--- src/rtl/fir_filter.sv ---
// Direct-form FIR on a signed sample stream, with fixed coefficients and a saturated, registered output.
// Latency is 1 cycle from x_in to y_out. There is no backpressure: one sample is consumed on every clock edge.
module fir_filter #(
  parameter int N_TAPS = 8,
  parameter int DATA_W = 8,
  parameter int COEF_W = 8,
  parameter int OUT_W  = 16,
  parameter logic signed [N_TAPS*COEF_W-1:0] COEFFS =
    {8'sd1, 8'sd3, 8'sd7, 8'sd12, 8'sd12, 8'sd7, 8'sd3, 8'sd1}
) (
  input  logic                     clk,
  input  logic                     rst,
  input  logic signed [DATA_W-1:0] x_in,
  output logic signed [OUT_W-1:0]  y_out
);

  localparam int PROD_W = DATA_W + COEF_W;
  localparam int ACC_W  = PROD_W + $clog2(N_TAPS);
  localparam int EXT_W  = (ACC_W > OUT_W) ? ACC_W : OUT_W;

  // Output clip limits, widened so they can be compared against the accumulator.
  localparam logic signed [EXT_W-1:0] Y_MAX = {{(EXT_W-OUT_W+1){1'b0}}, {(OUT_W-1){1'b1}}};
  localparam logic signed [EXT_W-1:0] Y_MIN = {{(EXT_W-OUT_W+1){1'b1}}, {(OUT_W-1){1'b0}}};

  logic signed [DATA_W-1:0] d_q [N_TAPS-1];
  logic signed [DATA_W-1:0] d_d [N_TAPS-1];
  logic signed [DATA_W-1:0] tap [N_TAPS];
  logic signed [PROD_W-1:0] prod;
  logic signed [ACC_W-1:0]  acc;
  logic signed [EXT_W-1:0]  acc_ext;
  logic signed [OUT_W-1:0]  y_q;
  logic signed [OUT_W-1:0]  y_d;

  always_comb begin
    tap[0] = x_in;
    d_d[0] = x_in;
    for (int k = 1; k < N_TAPS; k++) begin
      tap[k] = d_q[k-1];
    end
    for (int k = 1; k < N_TAPS-1; k++) begin
      d_d[k] = d_q[k-1];
    end
  end

  always_comb begin
    acc  = '0;
    prod = '0;
    for (int k = 0; k < N_TAPS; k++) begin
      prod = PROD_W'(tap[k]) * PROD_W'($signed(COEFFS[k*COEF_W +: COEF_W]));
      acc  = acc + ACC_W'(prod);
    end
    acc_ext = EXT_W'(acc);
    if (acc_ext > Y_MAX) begin
      y_d = Y_MAX[OUT_W-1:0];
    end else if (acc_ext < Y_MIN) begin
      y_d = Y_MIN[OUT_W-1:0];
    end else begin
      y_d = acc_ext[OUT_W-1:0];
    end
  end

  always_ff @(posedge clk or posedge rst) begin
    if (rst) begin
      for (int k = 0; k < N_TAPS-1; k++) begin
        d_q[k] <= '0;
      end
      y_q <= '0;
    end else begin
      for (int k = 0; k < N_TAPS-1; k++) begin
        d_q[k] <= d_d[k];
      end
      y_q <= y_d;
    end
  end

  assign y_out = y_q;

endmodule

--- config.mk ---
export PLATFORM = ihp-sg13g2
export DESIGN_NAME = fir_filter
export DESIGN_NICKNAME = d
export VERILOG_FILES = /design/src/rtl/fir_filter.sv
export SDC_FILE = /design/constraint.sdc
export NUM_CORES = 1
export LEC_CHECK = 0
export ABC_CLOCK_PERIOD_IN_PS = 4000
export BUFFER_PORTS_ARGS = -buffer_cell sg13g2_buf_2
export CAP_MARGIN = 20
export CORE_UTILIZATION = 65
export DETAILED_ROUTE_END_ITERATION = 8
export PLACE_DENSITY = 0.86
export SYNTH_ARGS = -nofsm -noshare
export SYNTH_HDL_FRONTEND = slang
export SYNTH_SLANG_ARGS = --single-unit
--- constraint.sdc ---
create_clock -name clk -period 4 [get_ports clk]
set_clock_uncertainty 0.1 [all_clocks]
set_input_delay 0.2 -clock clk [delete_from_list [all_inputs] [get_ports clk]]
set_output_delay 0.2 -clock clk [all_outputs]
set_load 0.01 [all_outputs]
==> impl_results.md, run 1 <==
* Crit. End Element: register
* CTS tree: done
* CP arrival at 3.63 ns
* Max-fanout violation count at 1
* Initial Utilization at 65.94%
* Util after Layout at a little over two thirds
* FF/Latch Area at approximately 3400 µm²
* Worst Tran Pin Value at 0.4831 ns
* Global-route wire length before repair at 41.11 mm
* Relative slew slack at 80.73%
* Final layout net count at 1170
* Metal3 usage at 16.29%
* Metal4 Use GR at less than 1%
* Synthesis Warnings at 1
* Post-DP HPWL at 19.14 mm
* Total Routing Usage GR at 10.06%
* Wl on Metal2 at 12.71 mm
* Main synth FF type: dfrbpq_1
* Post-Syn Instances at 1128
* Synth top area share at between 20% and 30%
* Detail Route Antenna Nets at 0
* Resized Gates After CTS at 0
* Post-Syn Area at 14460 µm²
* Ports at 26
* Num CTS Buffers at 17
* Reg power frac at 21.3%
* Cell taking the most area after synthesis: dfrbpq_1
* Die area at 33920 µm²
* Avg Synthesized Cell Area at between 10 and 15 µm²
* Hold Slack at 0.1178 ns
* Fillers at 1066
* DR DRC count at 0
* Number of global-route vias before repair at 7078
* Layout Area Growth over Synthesis at 5.206%
* Global placer's final weighted congestion at ~0.48
* Clk Tree Root Cell: buf_8
* Cell variety after synth at 38
* Number of antenna diodes at 0
* Clock-pin slew on the worst setup and hold paths at 0.03 ns
* Unrepaired setup endpoints after global routing: false
* Failing checks: max-fanout violations
* Status: complete, but fails checks
* Min-Delay Path Class: in -> async
* Inst Count DP at 1134
* P_sw at 2.356 mW
* Initial antenna violation count at 0
* Slowest stage delay, CP at 0.30 ns
* DR WL Metal3 at 11.03 mm
* Ranking of synthesized cells by area: dfrbpq_1 24%, xnor2_1 19%, o21ai_1 6.9%, nor2_1 5.3%, nand2_1 5.1%
* Worst EP required at roughly 4.1 ns
* Crit path time final at about 3.6 ns
* Finish-stage setup viols at 0
* Clock latency on the worst-skew pair at ~0.3 ns
* Pins Over Slew Limit at 0
* Critical path's slowest cell: a22oi_1
* Tap cells at 0
* Core area at around 22000 µm²
* Hold Vio Cnt, Final at 0
* Flops & latches, synth at 70
* Pwr dens at roughly 380 nW/µm²
* Max_cap viols at 0
* Highest fanout seen on the critical path at 8
* Final Non-Filler Cells at roughly 1200
* IO buf count at 25
* Setup CP Type: reg -> reg
* Pre-antenna DRT Iters at 4
* Share of layout cells above drive strength 1 at 5.137%
* Vias per cell at 6.394
* Multi-input logic area at 9961 µm²
* Pleak at 517.7 nW
* Peak VDD IR at 0.007670 V
* Die width at about 180 µm
* Clk pwr share at 15.1%
* Syn nets at 1138
* Combinational Power Share at 63.6%
* Gr ovfl total at 0
* Setup TNS at 0 ns
* Final Total Pwr at 5.786 mW
* CP cell instances: buf_1 > nand2_1 > xor2_1 > xnor2_1 > xnor2_1 > xnor2_1 > xnor2_1 > xnor2_1 > xnor2_1 > a22oi_1 > o21ai_1 > a22oi_1 > a21oi_1 > a21oi_2 > a21oi_1 > nor4_1 > a21o_2 > a21o_1 > and4_1
* Crit share post-route at 88.77%
* Post-synthesis sequential area ratio at 23.71%
* Most used cell, CP: xnor2_1
* TritonCTS sink count at 70
* GR peak layer: Metal2
* Die H at 184.2 µm
* Internal power at approximately 3.4 mW
* H-tree depth at 4
* Switching Share at 40.72%
* Clock buffer depth at 2
* Final WL at 24.87 mm
* DRT iter0 DRCs at 468
* Pin count of the biggest net entering global routing at 17
* Wire length on Metal4 at approximately 1.1 mm
* Startpoint Class: register
* Fmax at ~280 MHz
* Wire per inst at 21.30 µm
* Routed via count at 7468
* Cell Rows at 39
* GR Metal2 Demand/Resource at 24.78%
==> cells in the final DEF, fill, tap and decap left out, drive strengths merged, types with 2 or more instances in the layout <==
cell and n:
xnor2 185, o21ai 110, nor2 106, nand2 104, buf 97, a21oi 85, dfrbpq 70, inv 62
xor2 45, nor2b 38, a21o 37, nand2b 34, nand3 28, a22oi 28, and2 24, or2 23
nor3 21, a221oi 21, mux2 15, nand3b 7, dlygate4sd3 7, nor4 5, nand4 4, or3 3
and3 3, and4 3, or4 2
==> state kept, by name (all words and copies together), names as in the netlist <==
signal	count
d_q	8
d_d	48
y_out	14
==> metal layers <==
layer	part of all wire (%)	up-vias
Metal4	4.4	5
Metal2	51	3366
Metal1	-	3883
Metal5	0.16	-
Metal3	44	214
==> cells by family (layout without fill, tap and decap cells) <==
logic type / count (synthesis) / after routing / share of synthesized area, %
multiplexers: 16 / 16 / 2.170
flip-flops: 70 / 70 / 23.71
buffers and inverters: 126 / 166 / 7.427
XOR/XNOR: 230 / 230 / 23.08
AND/OR/NAND/NOR: 405 / 405 / 23.66
AO/OA/AOI/OAI: 281 / 281 / 19.95
==> what timing repair did <==
item	4_1_cts	5_1_grt
endpoints found under the hold margin	7	0
setup buffers	0	0
hold buffers	7	0
endpoints found under the setup margin	0	0
==> metrics by stage <==
step | setup WS [ns] | instance area, µm²
floorplan | 1.046 | 14460
global route | 0.1235 | 15220
finish | 0.4490 | 15220
CTS | 0.5517 | 15220
global placement | 0.7205 | 14300
detailed placement | 0.5781 | 14300
==> cell type report <==
type / count / share of cell area (%)
Inverter: 52 / 1.860
Timing Repair Buffer: 87 / 4.865
Clock inverter: 10 / 0.3577
Clock buffer: 17 / 4.924
Multi-Input combinational cell: 932 / 65.46
Sequential cell: 70 / 22.53
==> final timing paths <==
check | startpoint | end | slack, ns | cells after the start
max | d_d[33] | y_out[12] | 0.45 | 19
max in group asynchronous | rst | y_out[12] | 2.88 | 5
min reg2reg | d_d[30] | d_d[22] | 0.13 | 0
min in group clk | x_in[7] | d_d[47] | 0.13 | 2
max reg2reg | d_d[33] | y_out[12] | 0.45 | 19
min | rst | d_d[42] | 0.12 | 2
==> worst max-delay path: cells and delay by family, from the launching register on <==
family | cells | cell delay [ns]
AND/OR/NAND/NOR | 3 | 0.45
buffers and inverters | 1 | 0.19
flip-flops | 1 | 0.24
XOR/XNOR | 7 | 1.25
AO/OA/AOI/OAI | 8 | 1.21
==> synth_stat cells, drive strengths merged, types with 4 or more instances <==
library cell / n
a21oi: 85
xnor2: 185
buf: 74
nand3b: 7
a221oi: 21
o21ai: 110
inv: 52
nand3: 28
nor2: 106
dfrbpq: 70
nor3: 21
xor2: 45
nor2b: 38
nand2b: 34
nor4: 5
mux2: 15
nand2: 104
and2: 24
a22oi: 28
nand4: 4
a21o: 37
or2: 23
==> power groups by stage <==
| stage | combinational (mW) | clock (mW) | sequential, mW |
|---|---|---|---|
| after floorplan | 3.17 | 0 | 1.24 |
| after global placement | 3.55 | 0 | 1.24 |
| after detailed placement | 3.63 | 0 | 1.24 |
| after CTS | 3.66 | 0.883 | 1.23 |
| after global routing | 4.11 | 0.916 | 1.24 |
| final | 3.68 | 0.872 | 1.23 |
(Power assumes the default switching activity.)
==> run 2: changes to the inputs <==
--- a/config.mk
+++ b/config.mk
@@ -8,9 +8,12 @@
 export ABC_CLOCK_PERIOD_IN_PS = 4000
 export BUFFER_PORTS_ARGS = -buffer_cell sg13g2_buf_2
 export CAP_MARGIN = 20
-export CORE_UTILIZATION = 65
+export CELL_PAD_IN_SITES_DETAIL_PLACEMENT = 0
+export CELL_PAD_IN_SITES_GLOBAL_PLACEMENT = 1
+export CORE_UTILIZATION = 40
 export DETAILED_ROUTE_END_ITERATION = 8
-export PLACE_DENSITY = 0.86
+export PLACE_DENSITY = 0.71
+export RECOVER_POWER = 50
 export SYNTH_ARGS = -nofsm -noshare
 export SYNTH_HDL_FRONTEND = slang
 export SYNTH_SLANG_ARGS = --single-unit
==> impl_results.md, run 2 (synthesis gave the netlist of run 1 again) <==
* CP arrival at 3.51 ns (-0.12 ns)
* Crit share post-route at 85.85% (-2.9 points)
* Number of antenna diodes at 0 (unchanged)
* Setup CP Type: reg -> reg
* Ports at 26 (unchanged)
* Num CTS Buffers at 17 (unchanged)
* Layout Area Growth over Synthesis at 5.243% (about the same)
* Routed via count at 7091 (-5.0%)
* Peak VDD IR at 0.01116 V (+45%)
* Startpoint Class: register
* Commonest non-fill, non-tap cell in the layout: xnor2_1
* Most frequent cells in the layout: 185 x xnor2_1, 110 x o21ai_1, 105 x nor2_1
* Pleak at 1312 nW (+150%)
* Crit. End Element: register
* DR DRC count at 0 (unchanged)
* Worst R2R Setup Slack at 0.57 ns (+0.12 ns)
* Crit path time final at 3.434 ns (-0.1168 ns)
* Final layout net count at 1171 (+0.085%)
* Initial antenna violation count at 0 (unchanged)
* DP Worst Slack at 0.5770 ns (-0.001123 ns)
* Post-DP HPWL at 20.93 mm (+9.3%)
* Core area at 35120 µm² (+60%)
* Final WL at 26.22 mm (+5.4%)
* Worst Tran Pin Value at 0.4093 ns (-0.07383 ns)
* Final WS setup at 0.5658 ns (+0.1168 ns)
* Max_cap viols at 0 (unchanged)
* Failing checks: max-fanout violations
* Inst Count DP at 1134 (unchanged)
* Placed cell areas at 14300 µm² (about the same)
* Largest register FFs at 48 (unchanged)
* Initial Utilization at 41.19% (-25 points)
* Final Non-Filler Cells at 1169 (+0.086%)
* Min-Delay Path Class: reg -> reg
* Cell area after layout at 15220 µm² (about the same)
* Detail Route Antenna Nets at 0 (unchanged)
* Pre-antenna DRT Iters at 4 (unchanged)
* Clock latency on the worst-skew pair at 0.30 ns (about the same)
* Pwr dens at 378.6 nW/µm² (-0.42%)
* H-tree depth at 4 (unchanged)
* TritonCTS sink count at 70 (unchanged)
* Global placer's final weighted congestion at 0.4502 (-6.6%)
* Relative slew slack at 83.68% (+2.9 points)
* Cell Rows at 49 (+26%)
* Total Routing Usage GR at 6.978% (-3.1 points)
* Die width at 225.2 µm (+22%)
* Gr ovfl total at 0 (unchanged)
* Global-route wire length before repair at 42.34 mm (+3.0%)
* CTS tree: done
* Highest fanout seen on the critical path at 8 (unchanged)
* Resized Gates After CTS at 0 (unchanged)
* Clock buffer depth at 2 (unchanged)
* Max-fanout violation count at 1 (unchanged)
* Vias per cell at 6.066 (-5.1%)
* Hold Slack at 0.1303 ns (+0.01252 ns)
* Setup TNS at 0 ns (unchanged)
* Finish-stage setup viols at 0 (unchanged)
* Clk Tree Root Cell: buf_8
* Hold Vio Cnt, Final at 0 (unchanged)
* Die H at 225.2 µm (+22%)
* Fmax at 291.2 MHz (+3.4%)
* DRT iter0 DRCs at 306 (-35%)
* Util after Layout at 43.35% (-26 points)
* Number of global-route vias before repair at 7123 (+0.64%)
* Unrepaired setup endpoints after global routing: false
* Pins Over Slew Limit at 0 (unchanged)
* Tap cells at 0 (unchanged)
* Pin count of the biggest net entering global routing at 17 (unchanged)
* Status: complete, but fails checks
* IO buf count at 25 (unchanged)
* Wire per inst at 22.43 µm (+5.3%)
* Die area at 50700 µm² (+49%)
* Clock-pin slew on the worst setup and hold paths at 0.03 ns (about the same)
* Worst EP required at 4.08 ns (about the same)
* Final Total Pwr at 5.763 mW (-0.39%)
* Share of layout cells above drive strength 1 at 4.619% (-0.52 points)
## run 2: changes by cell type in the layout (fill, tap and decap cells not counted), sizes merged
cell and change:
dlygate4sd3 +1
## run 2: layout make-up
class | count | area [µm²]
inverter | 52 | 283.0
clock inverter | 10 | 54.43
timing repair buffer | 88 | 745.7
fill | 2229 | 19890
sequential | 70 | 3429
clock buffer | 17 | 749.3
multi-input combinational | 932 | 9961
## run 2: timing repair
action,4_1_cts,5_1_grt
endpoints found under the hold margin,8,0
hold buffers,8,0
endpoints found under the setup margin,0,0
setup buffers,0,0
## run 2: per-layer routing
metal   track usage (%)  vias up  wire length (µm)
Metal1                -     3884                 -
Metal4          0.04316        2               392
Metal3            12.19       78             12380
Metal2            16.04     3127             13440
Metal5                0        -                 4
## run 2: final timing paths
path | depth (start not counted) | from | to
min | 0 | d_d[30] | d_d[22]
min in group asynchronous | 2 | rst | d_d[5]
max reg2reg | 20 | d_d[17] | y_out[12]
max in group asynchronous | 5 | rst | y_out[12]
min reg2reg | 0 | d_d[30] | d_d[22]
max | 20 | d_d[17] | y_out[12]
## run 2: critical path: stages, from the launching register on
cell and delay, ns:
dfrbpq_1 0.24, buf_1 0.18, nand2_2 0.10, a22oi_1 0.10, xnor2_1 0.23, xor2_1 0.20
xor2_1 0.19, a21o_2 0.17, a221oi_1 0.09, nor4_2 0.22, xnor2_1 0.18, xor2_1 0.15
xnor2_1 0.14, or2_1 0.15, buf_1 0.14, nand3b_1 0.08, a21oi_2 0.07, nor4_1 0.18
a21o_2 0.16, a21o_1 0.10, and4_1 0.15
## run 2: report_power, final
part,switching (mW),internal [mW],total (mW)
logic,2.03,1.62,3.66
registers,0.0381,1.20,1.24
clock network,0.262,0.605,0.868
==> run 3: changes to the inputs <==
--- a/config.mk
+++ b/config.mk
@@ -14,6 +14,7 @@
 export DETAILED_ROUTE_END_ITERATION = 8
 export PLACE_DENSITY = 0.71
 export RECOVER_POWER = 50
+export REMOVE_ABC_BUFFERS = 1
 export SYNTH_ARGS = -nofsm -noshare
 export SYNTH_HDL_FRONTEND = slang
 export SYNTH_SLANG_ARGS = --single-unit
==> impl_results.md, run 3 (synthesis gave the netlist of run 1 again) <==
* Status: complete, but fails checks
* Failing checks: max-fanout violations
* Commonest non-fill, non-tap cell in the layout: xnor2_1
* Crit path time final at 3.476 ns (+0.04164 ns)
* Final layout net count at 1171 (unchanged)
* H-tree depth at 4 (unchanged)
* Cell area after layout at 15210 µm² (about the same)
* Number of antenna diodes at 0 (unchanged)
* TritonCTS sink count at 70 (unchanged)
* Core area at 35120 µm² (unchanged)
* Max-fanout violation count at 1 (unchanged)
* Worst Tran Pin Value at 0.5146 ns (+0.1053 ns)
* Final WL at 25.67 mm (-2.1%)
* Cell Rows at 49 (unchanged)
* R2r worst-path depth at 20 (unchanged)
* Num CTS Buffers at 17 (unchanged)
* Most frequent cells in the layout: 185 x xnor2_1, 110 x o21ai_1, 105 x nor2_1
* Die width at 225.2 µm (unchanged)
* Tap cells at 0 (unchanged)
* Global-route wire length before repair at 41.67 mm (-1.6%)
* Number of global-route vias before repair at 6999 (-1.7%)
* CTS tree: done
* Unrepaired setup endpoints after global routing: false
* Worst EP required at 4.08 ns (about the same)
* Initial Utilization at 41.19% (unchanged)
* Final Total Pwr at 5.768 mW (about the same)
* Slowest stage delay, CP at 0.24 ns (about the same)
* Clock buffer depth at 2 (unchanged)
* Ports at 26 (unchanged)
* Placed cell areas at 14310 µm² (about the same)
* Worst hold path startpoint: d_d[0]
* Largest register FFs at 48 (unchanged)
* Routed via count at 7072 (-0.27%)
* Critical path's slowest cell: xnor2_1
* Worst hold path depth at 0 (unchanged)
* Fmax at 287.7 MHz (-1.2%)
* Pin count of the biggest net entering global routing at 17 (unchanged)
* DR DRC count at 0 (unchanged)
* Highest fanout seen on the critical path at 8 (unchanged)
* Crit share post-route at 86.90% (+1.0 points)
* Total Routing Usage GR at 6.844% (-0.13 points)
* Share of layout cells above drive strength 1 at 4.363% (-0.26 points)
* Hold EP: d_q[0]
* Pwr dens at 379.3 nW/µm² (+0.18%)
* Die H at 225.2 µm (unchanged)
* IO buf count at 25 (unchanged)
* RR Endpoint: y_out[12]
* Crit. End Element: register
* Hold Vio Cnt, Final at 0 (unchanged)
* Initial antenna violation count at 0 (unchanged)
* Clk Tree Root Cell: buf_8
* Worst R2R Setup Slack at 0.52 ns (-0.04 ns)
* Detail Route Antenna Nets at 0 (unchanged)
* Vias per cell at 6.050 (-0.27%)
* Min-Delay Path Class: reg -> reg
* Pins Over Slew Limit at 0 (unchanged)
* DRT iter0 DRCs at 316 (+3.3%)
* Wire per inst at 21.96 µm (-2.1%)
* Fillers at 2228 (-0.045%)
* Layout Area Growth over Synthesis at 5.143% (about the same)
* Worst r2r src: d_d[17]
* CP arrival at 3.55 ns (+0.04 ns)
* Clock-pin slew on the worst setup and hold paths at 0.03 ns (about the same)
* Resized Gates After CTS at 0 (unchanged)
* Util after Layout at 43.31% (about the same)
* Hold Slack at 0.1005 ns (-0.02986 ns)
* CP cell instances: buf_1 > nand2_2 > a22oi_1 > xnor2_1 > xor2_1 > xor2_1 > a21o_2 > a221oi_1 > nor4_2 > xnor2_1 > xor2_1 > xnor2_1 > or2_1 > buf_1 > nand3b_1 > a21oi_1 > nor4_1 > a21o_2 > a21o_1 > and4_1
* Finish-stage setup viols at 0 (unchanged)
* Die area at 50700 µm² (unchanged)
* Gr ovfl total at 0 (unchanged)
* Post-DP HPWL at 20.52 mm (-1.9%)
* Startpoint Class: register
* Pre-antenna DRT Iters at 4 (unchanged)
* Setup CP Type: reg -> reg
* FF/Latch Area at 3429 µm² (unchanged)
* Peak VDD IR at 0.01193 V (+6.9%)
* Clock latency on the worst-skew pair at 0.29 ns (about the same)
* Relative slew slack at 79.48% (-4.2 points)
* Pleak at 1317 nW (+0.35%)
* Global placer's final weighted congestion at 0.4508 (+0.13%)
* Max_cap viols at 0 (unchanged)
* Setup TNS at 0 ns (unchanged)
* Multi-input logic area at 9961 µm² (unchanged)
* Critical Path Start: d_d[17]
[run 3: cell count changes in the layout (fill, tap and decap cells not counted), sizes merged]
cell,before,now
buf,97,98
dlygate4sd3,8,7
[run 3: layout make-up]
cell class,instances,share of cell area (%)
flip-flops and latches,70,22.55
multi-input cells,932,65.50
clock inverters,10,0.3579
clock buffers,17,4.927
inverters,52,1.861
repair buffers,88,4.808
[run 3: metal layers]
metal   track usage (%)  routed length [µm]
Metal3            12.12               12360
Metal2            15.55               12870
Metal5                0                   0
Metal4                0                 440
[run 3: metrics by stage]
step,setup slack (ns),instances
floorplan,1.028,1054
CTS,0.5276,1169
finish,0.5242,1169
detailed placement,0.5557,1135
global route,0.1850,1169
global placement,0.5902,1135
[run 3: worst max path at each step]
stage / end
2_1_floorplan: y_out[12]
6_report: y_out[12]
3_3_place_gp: y_out[12]
5_1_grt: y_out[14]
4_1_cts: y_out[12]
3_5_place_dp: y_out[12]
[run 3: report_power, final]
| part | internal (mW) | switching [mW] |
|---|---|---|
| Sequential | 1.20 | 0.0369 |
| Clock | 0.605 | 0.263 |
| Combinational | 1.62 | 2.04 |
| Total | 3.43 | 2.34 |
[run 3: worst max-delay path: cells and delay by family, from the launching register on]
kind / cells / cell delay (ns)
simple gates: 6 / 0.86
compound gates: 6 / 0.73
buf+inv: 2 / 0.31
flops: 1 / 0.20
xor+xnor: 6 / 1.13
[run 3: repair_timing]
action / 4_1_cts / 5_1_grt
endpoints found under the hold margin: 7 / 0
setup endpoints to repair: 0 / 0
setup buffers: 0 / 0
hold buffers: 7 / 0
